## config.mk

```make
export PLATFORM = ihp-sg13g2
export DESIGN_NAME = ebpc_enc_scheduler
export DESIGN_NICKNAME = d
export VERILOG_FILES = /design/src/rtl/ebpc_pkg.sv /design/src/rtl/ebpc_id_fifo.sv /design/src/rtl/ebpc_enc_scheduler.sv
export SDC_FILE = /design/constraint.sdc
export NUM_CORES = 1
export LEC_CHECK = 0
export BUFFER_PORTS_ARGS = -buffer_cell sg13g2_buf_2
export CORE_MARGIN = 22
export CORE_UTILIZATION = 40
export DETAILED_ROUTE_END_ITERATION = 16
export PLACE_DENSITY_LB_ADDON = 0.3
export SYNTH_ARGS = -nofsm -noshare
export SYNTH_HDL_FRONTEND = slang
export SYNTH_SLANG_ARGS = --single-unit
```

## constraint.sdc

```tcl
create_clock -name clk_i -period 2.2 [get_ports clk_i]
set_input_delay 0.33 -clock clk_i [delete_from_list [all_inputs] [get_ports clk_i]]
set_output_delay 0.33 -clock clk_i [all_outputs]
set_load 0.02 [all_outputs]
```

## src/rtl/ebpc_pkg.sv

```systemverilog
// Shared types and constants for the EBPC encoder front end.
package ebpc_pkg;

    localparam int DATA_W = 8;

    typedef enum logic [0:0] {
        SCHED_IDLE,
        SCHED_STREAM
    } sched_state_t;

endpackage

```

## src/rtl/ebpc_id_fifo.sv

```systemverilog
// Source-ID FIFO with one write port and independent ZNZ/BPC read pointers.
// An entry is freed only after both output streams have popped it.
module ebpc_id_fifo
    import ebpc_pkg::*;
#(
    parameter int DEPTH = 4,
    parameter int ID_W  = 2
) (
    input  logic            clk,
    input  logic            rst,
    input  logic            push,
    input  logic [ID_W-1:0] push_id,
    input  logic            znz_pop,
    input  logic            bpc_pop,
    output logic            full,
    output logic [ID_W-1:0] znz_id,
    output logic            znz_vld,
    output logic [ID_W-1:0] bpc_id,
    output logic            bpc_vld
);

    localparam int PTR_W = $clog2(DEPTH);
    localparam int CNT_W = $clog2(DEPTH + 1);

    logic [ID_W-1:0]  mem [DEPTH];
    logic [PTR_W-1:0] wp;
    logic [PTR_W-1:0] znz_rp;
    logic [PTR_W-1:0] bpc_rp;
    logic [CNT_W-1:0] znz_cnt;
    logic [CNT_W-1:0] bpc_cnt;
    logic             push_ok;
    logic             znz_pop_ok;
    logic             bpc_pop_ok;

    assign full       = (znz_cnt == CNT_W'(DEPTH)) || (bpc_cnt == CNT_W'(DEPTH));
    assign push_ok    = push && !full;
    assign znz_pop_ok = znz_pop && (znz_cnt != '0);
    assign bpc_pop_ok = bpc_pop && (bpc_cnt != '0);

    always_ff @(posedge clk or posedge rst) begin
        if (rst) begin
            for (int i = 0; i < DEPTH; i++) begin
                mem[i] <= '0;
            end
            wp <= '0;
        end else if (push_ok) begin
            mem[wp] <= push_id;
            wp      <= wp + PTR_W'(1);
        end
    end

    // Simultaneous push and pop leaves the count unchanged.
    always_ff @(posedge clk or posedge rst) begin
        if (rst) begin
            znz_rp  <= '0;
            znz_cnt <= '0;
        end else begin
            if (znz_pop_ok) begin
                znz_rp <= znz_rp + PTR_W'(1);
            end
            if (push_ok && !znz_pop_ok) begin
                znz_cnt <= znz_cnt + CNT_W'(1);
            end else if (!push_ok && znz_pop_ok) begin
                znz_cnt <= znz_cnt - CNT_W'(1);
            end
        end
    end

    always_ff @(posedge clk or posedge rst) begin
        if (rst) begin
            bpc_rp  <= '0;
            bpc_cnt <= '0;
        end else begin
            if (bpc_pop_ok) begin
                bpc_rp <= bpc_rp + PTR_W'(1);
            end
            if (push_ok && !bpc_pop_ok) begin
                bpc_cnt <= bpc_cnt + CNT_W'(1);
            end else if (!push_ok && bpc_pop_ok) begin
                bpc_cnt <= bpc_cnt - CNT_W'(1);
            end
        end
    end

    assign znz_id  = mem[znz_rp];
    assign znz_vld = (znz_cnt != '0);
    assign bpc_id  = mem[bpc_rp];
    assign bpc_vld = (bpc_cnt != '0);

    znz_pop_nonempty: assert property (@(posedge clk) disable iff (rst) !(znz_pop && znz_cnt == '0));
    bpc_pop_nonempty: assert property (@(posedge clk) disable iff (rst) !(bpc_pop && bpc_cnt == '0));

endmodule

```

## src/rtl/ebpc_enc_scheduler.sv

```systemverilog
// Round-robin packet scheduler sharing one ebpc_encoder between N_IN streams,
// tagging each packet on the ZNZ and BPC outputs with its source ID.
module ebpc_enc_scheduler
    import ebpc_pkg::*;
#(
    parameter int N_IN          = 4,
    parameter int ID_FIFO_DEPTH = 4,
    parameter int ID_W          = $clog2(N_IN)
) (
    input  logic                   clk_i,
    input  logic                   rst_i,
    input  logic                   en_i,
    input  logic [N_IN*DATA_W-1:0] in_data_i,
    input  logic [N_IN-1:0]        in_last_i,
    input  logic [N_IN-1:0]        in_vld_i,
    output logic [N_IN-1:0]        in_rdy_o,
    output logic [DATA_W-1:0]      enc_data_o,
    output logic                   enc_last_o,
    output logic                   enc_vld_o,
    input  logic                   enc_rdy_i,
    input  logic                   enc_idle_i,
    input  logic                   znz_vld_i,
    input  logic                   znz_rdy_i,
    input  logic                   znz_last_i,
    input  logic                   bpc_vld_i,
    input  logic                   bpc_rdy_i,
    input  logic                   bpc_last_i,
    output logic [ID_W-1:0]        znz_id_o,
    output logic                   znz_id_vld_o,
    output logic [ID_W-1:0]        bpc_id_o,
    output logic                   bpc_id_vld_o,
    output logic                   idle_o
);

    sched_state_t    state;
    sched_state_t    state_nxt;
    logic [ID_W-1:0] grant_q;
    logic [ID_W-1:0] grant_nxt;
    logic [ID_W-1:0] rr_ptr;
    logic [ID_W-1:0] rr_nxt;
    logic [ID_W-1:0] winner;
    int              idx;
    logic            fifo_full;
    logic            grant;
    logic            beat_last;
    logic            znz_pop;
    logic            bpc_pop;

    // First valid stream at or after rr_ptr; scanning backwards lets the
    // closest candidate overwrite the farther ones.
    always_comb begin
        winner = rr_ptr;
        idx    = 0;
        for (int i = N_IN - 1; i >= 0; i--) begin
            idx = int'(rr_ptr) + i;
            if (idx >= N_IN) begin
                idx = idx - N_IN;
            end
            if (in_vld_i[ID_W'(idx)]) begin
                winner = ID_W'(idx);
            end
        end
    end

    assign grant     = (state == SCHED_IDLE) && en_i && (|in_vld_i) && !fifo_full;
    assign beat_last = (state == SCHED_STREAM) && in_vld_i[grant_q] && enc_rdy_i
                       && in_last_i[grant_q];
    assign znz_pop   = znz_vld_i && znz_rdy_i && znz_last_i;
    assign bpc_pop   = bpc_vld_i && bpc_rdy_i && bpc_last_i;

    always_ff @(posedge clk_i or posedge rst_i) begin
        if (rst_i) begin
            state   <= SCHED_IDLE;
            grant_q <= '0;
            rr_ptr  <= '0;
        end else begin
            state   <= state_nxt;
            grant_q <= grant_nxt;
            rr_ptr  <= rr_nxt;
        end
    end

    always_comb begin
        state_nxt = state;
        grant_nxt = grant_q;
        rr_nxt    = rr_ptr;
        case (state)
            SCHED_IDLE: begin
                if (grant) begin
                    grant_nxt = winner;
                    state_nxt = SCHED_STREAM;
                end
            end
            SCHED_STREAM: begin
                if (beat_last) begin
                    rr_nxt    = (grant_q == ID_W'(N_IN - 1)) ? '0 : grant_q + ID_W'(1);
                    state_nxt = SCHED_IDLE;
                end
            end
            default: state_nxt = SCHED_IDLE;
        endcase
    end

    always_comb begin
        in_rdy_o   = '0;
        enc_data_o = '0;
        enc_last_o = 1'b0;
        enc_vld_o  = 1'b0;
        if (state == SCHED_STREAM) begin
            enc_data_o        = in_data_i[grant_q*DATA_W +: DATA_W];
            enc_last_o        = in_last_i[grant_q];
            enc_vld_o         = in_vld_i[grant_q];
            in_rdy_o[grant_q] = enc_rdy_i;
        end
    end

    ebpc_id_fifo #(
        .DEPTH (ID_FIFO_DEPTH),
        .ID_W  (ID_W)
    ) u_id_fifo (
        .clk     (clk_i),
        .rst     (rst_i),
        .push    (grant),
        .push_id (winner),
        .znz_pop (znz_pop),
        .bpc_pop (bpc_pop),
        .full    (fifo_full),
        .znz_id  (znz_id_o),
        .znz_vld (znz_id_vld_o),
        .bpc_id  (bpc_id_o),
        .bpc_vld (bpc_id_vld_o)
    );

    assign idle_o = (state == SCHED_IDLE) && !znz_id_vld_o && !bpc_id_vld_o && enc_idle_i;

endmodule

```

==> results.toml, run 1 <==
[die]
num_rows = 22
die-area_mm2 = 0.0168
fp.dieW_um = 130
core-area_mm2 = 0.00711
start_util_pct = 41.2
die_h_um = 130
tap_cells = 0
io_pins = 72

[grt]
metal4_usage_pct = 0
busiest_layer = "Metal2"
grt_pass1_wl_mm = 9.91
antenna_found_initial = 0
metal3_usage_pct = 7.64
grt_max_degree = 9
grt_pass1_vias = 1456
grtUsageTotal_pct = 5.52
grt_util_metal2_pct = 15.5
grt_overflow_total = 0

[yosys]
ys_seq_area_share_pct = 41.8
netlist_top_cells_area = "dfrbpq_1 (42%), mux4_1 (18%), mux2_1 (6.2%), xnor2_1 (4.5%), and2_1 (4.0%)"
ys_types = 28
synth_top_area_share_pct = 41.8
synth_ff_type = "dfrbpq_1"
syn_area_mm2 = 0.00293
syn_nets = 200
ys_seq_elements = 25
yosys_warnings = 1
synth_area_leader_cell = "dfrbpq_1"
yosysMostFrequentCell = "dfrbpq_1"
avgSynthCellArea_um2 = 19.7
synthTopCellsByCount = "dfrbpq_1 (25), mux4_1 (14), and2_1 (13)"
syn_inst = 149

[timing]
rsz0062_at_grt = "no"
period_share_pct = 72.6
finalClockSkew_ns = 0.00240
slew_headroom_pct = 89.0
final.setup.tns_ns = 0
setup_viol = 0
worst_slack_ns = 0.602
period_needed_ns = 1.60
fmax_ghz = 0.626
worst_pin_slew_ns = 0.275
drv_fanout = 0
report.final.slew_viol_count = 0
hold_violations = 0

[clock_tree]
clk_latency_ns = 0.19
htree_num_levels = 2
hold_buffers = 0
cts_resized = 0
numCtsBuffers = 5
cts_tree = "done"
clock_path_buffers = 2
path_clk_slew_ns = 0.05
cts_root_buffer = "buf_4"
cts_sinks = 25
post-cts-setup-buffer-count = 0

[worst_setup_path]
reg2reg_depth = 6
reg2reg_from = "u_id_fifo.bpc_cnt[0]"
crit_path_start_kind = "flop"
crit_fanout = 8
path_depth = 4
slowest_stage = "dfrbpq_1"
path_cells = "buf_1 -> mux4_1 -> and2_1 -> buf_2"
cp.required_ns = 1.87
crit_buf_inv = 2
worstPathArrival_ns = 1.27
critPathMaxStageDelay_ns = 0.30
path_delay_family = "buffers and inverters"
critical_path_class = "reg2out"
startpoint = "grant_q[0]"
r2r-end = "u_id_fifo.mem[5]"
reg2reg_slack_ns = 0.83
end_kind = "output port"
endpoint = "enc_data_o[3]"

[place]
dpl-instance-area_mm2 = 0.00356
hpwl_mm = 5.55
dpl_worst_slack_ns = 0.712
port-buffer-count = 71
place_congestion = 0.538

[outcome]
status = "complete, no violations"

[detailed_routing]
vias = 1351
drt_wl_total_mm = 6.49
detail_route.drc_violations = 0
drt_iter0_drc = 48
ant_nets = 0
dr.pass1.iters = 4
vias_per_cell = 5.90
drt-wirelength-per-cell_um = 28.3

[power_and_ir_drop]
p_leak_uw = 0.237
irDropWorstVdd_mv = 3.69
power.density_mw_per_mm2 = 635
power_uw = 2320

[layout]
seq_area_mm2 = 0.00122
final_nets = 279
syn_to_final_growth_pct = 24.6
multi_input_area_mm2 = 0.00159
nFillCells = 408
drive_above_1_share_pct = 34.9
post-route-cell-area_mm2 = 0.00365
diodes = 0

[run]
maxCapViolCount = 0

[min_path]
hold_class = "reg2reg"
==> logic make-up (layout without fill, tap and decap cells) <==
group           Yosys count  after routing  share of synthesized area, %
compound gates           14             14                          4.52
buf+inv                  15             95                          3.96
flops                    25             25                          41.8
xor+xnor                 12             12                          5.94
simple gates             57             57                          18.0
mux                      26             26                          25.8
==> registers in the layout (all words and copies together), names as in the netlist <==
signal             count
u_id_fifo.znz_rp       2
grant_q                2
u_id_fifo.wp           2
rr_ptr                 2
state                  1
u_id_fifo.bpc_rp       2
u_id_fifo.znz_cnt      3
u_id_fifo.mem          8
u_id_fifo.bpc_cnt      3
==> routing by layer <==
metal / up-vias / wire length [um]
Metal5: - / 0
Metal4: 0 / 40
Metal3: 8 / 2440
Metal2: 617 / 4020
Metal1: 726 / -
==> metrics by stage <==
stage	cells	hold slack (ns)	util (%)
final	229	0.300	51.4
after global routing	229	0.317	51.4
after CTS	229	0.305	51.4
after detailed placement	221	0.291	50.1
after global placement	221	0.291	50.1
after floorplan	149	0.269	-
==> worst reg2reg max path: cells and delay by family, from the launching register on <==
kind | cells | stage delay (ns)
AO/OA/AOI/OAI | 1 | 0.12
buffers and inverters | 1 | 0.20
flip-flops | 1 | 0.23
multiplexers | 1 | 0.18
AND/OR/NAND/NOR | 3 | 0.53
==> worst min-delay path by stage <==
stage / slack [ns] / end / start / depth (start not counted)
floorplan: 0.27 / u_id_fifo.znz_cnt[2] / u_id_fifo.znz_cnt[2] / 1
global placement: 0.29 / u_id_fifo.bpc_cnt[2] / u_id_fifo.bpc_cnt[2] / 1
detailed placement: 0.29 / u_id_fifo.znz_cnt[2] / u_id_fifo.znz_cnt[2] / 1
CTS: 0.31 / u_id_fifo.znz_cnt[2] / u_id_fifo.znz_cnt[2] / 1
global route: 0.32 / u_id_fifo.znz_cnt[2] / u_id_fifo.znz_cnt[2] / 1
finish: 0.30 / u_id_fifo.znz_cnt[2] / u_id_fifo.znz_cnt[2] / 1
==> report_power, final <==
group,switching [uW],total (uW),internal (uW)
clock network,93.3,181,88.0
registers,174,1100,927
logic,437,1030,598
==> area by class of cell <==
| type | count | area share (%) |
|---|---|---|
| clock buffer | 5 | 1.99 |
| clock inverter | 3 | 0.447 |
| inverter | 7 | 1.04 |
| multi-input combinational | 109 | 43.5 |
| sequential | 25 | 33.5 |
| timing repair buffer | 80 | 19.4 |
==> placed cells by master (no fill, tap or decap) <==
cell type  synthesis  routed
or4_1              1       1
nor2_1             8       8
nand2b_1           5       5
nand3_1            3       3
and2_1            13      13
nand4_1            1       1
a22oi_1            3       3
buf_1              5       9
buf_4              0       5
o21ai_1            5       5
nor4_1             1       1
nand2_1           10      10
nor2_2             2       2
nand3b_1           1       1
mux4_1            14      14
mux2_2             2       2
nor2b_1            2       2
a21oi_1            6       6
or3_1              3       3
buf_2              2      71
or2_1              1       1
inv_1              7      10
and4_1             3       3
xnor2_1            9       9
mux2_1            10      10
dfrbpq_1          25      25
nor3_1             3       3
xor2_1             3       3
Note: power is estimated with default switching activity, not from simulation.
==> run 2: changes to the inputs <==
--- a/config.mk
+++ b/config.mk
@@ -5,6 +5,7 @@
 export SDC_FILE = /design/constraint.sdc
 export NUM_CORES = 1
 export LEC_CHECK = 0
+export ABC_AREA = 1
 export BUFFER_PORTS_ARGS = -buffer_cell sg13g2_buf_2
 export CORE_MARGIN = 22
 export CORE_UTILIZATION = 40
==> constraint.sdc (replaced) <==
create_clock -name clk_i -period 1.4 [get_ports clk_i]
set_input_delay 0.21 -clock clk_i [delete_from_list [all_inputs] [get_ports clk_i]]
set_output_delay 0.21 -clock clk_i [all_outputs]
set_load 0.02 [all_outputs]
==> run 2 against run 1 <==
Compared with the run above: clock skew rose by 0.0028 ns; clock power rose by 62%; flip-flop and latch count did not move; area after synthesis increased by 6.1%; count of clock-buffer cells in the layout is the same; first-iteration DRC count grew 69%; combinational power increased by 63%; total power grew 55%; sequential share of layout area is 1.7 points lower; critical endpoint is now enc_last_o; largest power group is now combinational cells.
==> results.toml, run 2 <==
[min_path]
hold_start = "znz_last_i"
hold_class = "in2reg"
min_to = "u_id_fifo.znz_rp[0]"
whs_path_depth = 3

[yosys]
synth_top_area_share_pct = 39.4
ys_seq_elements = 25
synthTopCellsByCount = "nand2_1 (54), dfrbpq_1 (25), nor2_1 (24)"
yosys_warnings = 1
ys_types = 25
ys_seq_area_share_pct = 39.4
yosysMostFrequentCell = "nand2_1"
synth_area_leader_cell = "dfrbpq_1"
netlist_top_cells_area = "dfrbpq_1 (39%), nand2_1 (13%), a22oi_1 (7.7%), nor2_1 (5.6%), a21oi_1 (5.5%)"
syn_inst = 233
syn_area_mm2 = 0.00311
synth_ff_type = "dfrbpq_1"
syn_nets = 284
avgSynthCellArea_um2 = 13.3

[detailed_routing]
ant_nets = 0
drt-wirelength-per-cell_um = 22.9
vias = 1776
vias_per_cell = 5.58
dr.pass1.iters = 4
drt_iter0_drc = 81
detail_route.drc_violations = 0
drt_wl_total_mm = 7.29

[timing]
drv_fanout = 0
period_needed_ns = 1.30
worst_pin_slew_ns = 0.307
rsz0062_at_grt = "yes"
hold_violations = 0
setup_viol = 0
finalClockSkew_ns = 0.00524
worst_slack_ns = 0.0951
period_share_pct = 93.2
report.final.slew_viol_count = 0
fmax_ghz = 0.766
slew_headroom_pct = 87.8

[layout]
mostFrequentLayoutCell = "buf_2"
largest_reg_flops = 8
multi_input_area_mm2 = 0.00167
nFillCells = 487
drive_above_1_share_pct = 29.2
diodes = 0
seq_area_mm2 = 0.00122
syn_to_final_growth_pct = 23.8
largest-register = "u_id_fifo.mem"
mostFrequentLayoutCells = "buf_2 (75), nand2_1 (54), dfrbpq_1 (25)"
final_nets = 368
top_regs = "u_id_fifo.mem x8, u_id_fifo.bpc_cnt x3, u_id_fifo.znz_cnt x3"

[clock_tree]
clock_path_buffers = 2
hold_buffers = 0
clk_latency_ns = 0.19
cts_root_buffer = "buf_4"
path_clk_slew_ns = 0.05
numCtsBuffers = 5
cts_sinks = 25
htree_num_levels = 2
cts_tree = "done"

[place]
hpwl_mm = 6.15
place_congestion = 0.562
dpl_worst_slack_ns = 0.184
port-buffer-count = 71

[worst_setup_path]
crit_path_start_kind = "flop"
end_kind = "output port"
cp.required_ns = 1.19
r2r-end = "u_id_fifo.znz_cnt[2]"
reg2reg_slack_ns = 0.22
critical_path_class = "reg2out"
crit_fanout = 7
reg2reg_from = "u_id_fifo.znz_cnt[0]"
reg2reg_depth = 8
worstPathArrival_ns = 1.09

[die]
die_h_um = 132
fp.dieW_um = 132
io_pins = 72
start_util_pct = 40.7
tap_cells = 0
num_rows = 23
core-area_mm2 = 0.00764
die-area_mm2 = 0.0175

[outcome]
status = "complete, no violations"

[power_and_ir_drop]
power.density_mw_per_mm2 = 935
p_leak_uw = 0.250
power_uw = 3600
irDropWorstVdd_mv = 9.18

[run]
maxCapViolCount = 0

[grt]
grtUsageTotal_pct = 5.88
antenna_found_initial = 0
grt_max_degree = 9
grt_pass1_vias = 1786
grt_overflow_total = 0
grt_pass1_wl_mm = 11.5
run 2: cell types whose count changed after synthesis, sizes merged, moves of 13 or more:
cell   delta
a21oi    +13
mux4     -14
nand2    +47
nor2     +20
a22oi    +19
inv      +14
run 2: stage by stage:
step                      hold WS, ns  instance area (um2)  cells  util (%)  TNS (ns)
after floorplan                 0.277                 3110    233         -         0
after global placement          0.292                 3750    310      49.1         0
after detailed placement        0.301                 3750    310      49.1         0
after CTS                       0.288                 3840    318      50.3         0
after global routing            0.301                 3850    318      50.4  -0.00176
final                           0.292                 3850    318      50.4         0
run 2: timing repair:
| item | 4_1_cts | 5_1_grt |
|---|---|---|
| gates resized for setup | 1 | 3 |
| setup buffers | 0 | 0 |
| endpoints found under the setup margin | 5 | 9 |
run 2: cell families after synthesis:
group                  share of synthesized area [%]
AND/OR/NAND/NOR                                 29.1
AO/OA/AOI/OAI                                   16.5
buffers and inverters                           6.89
flip-flops                                      39.4
XOR/XNOR                                        5.14
multiplexers                                    2.92
run 2: worst max path at each step:
stage          slack [ns]                   end  cells after the start                 start
2_1_floorplan        0.39  u_id_fifo.znz_cnt[2]                      7  u_id_fifo.znz_cnt[0]
3_3_place_gp         0.17                 state                      6            grant_q[1]
3_5_place_dp         0.18                 state                      6            grant_q[1]
4_1_cts              0.04            enc_last_o                      7            grant_q[0]
5_1_grt            -0.002            enc_last_o                      7            grant_q[0]
6_report              0.1            enc_last_o                      7            grant_q[0]
run 2: where the power goes:
group          internal [uW]  switching, uW
sequential              1430            199
combinational            675           1000
clock                    138            155
run 2: layer usage:
layer   up-vias  share of wire (%)  track usage (%)  routed length, um
Metal3       40                 38             8.13               2740
Metal4        0                3.8                0                277
Metal1      972                  -                -                  -
Metal5        -                  0                0                  0
Metal2      764                 59             16.4               4270
run 2: critical path, cell delays in order (launching register included):
cell      delay [ns]
dfrbpq_1        0.23
inv_1           0.07
nor2_1          0.12
buf_2           0.15
nand2_1         0.06
nand4_1         0.07
and2_1          0.10
buf_2           0.10
run 2: layout make-up:
| class | instances | share of cell area, % |
|---|---|---|
| multi-input combinational | 181 | 43.5 |
| sequential | 25 | 31.8 |
| timing repair buffer | 83 | 19.2 |
| inverter | 21 | 3.20 |
| clock buffer | 5 | 1.89 |
| clock inverter | 3 | 0.424 |
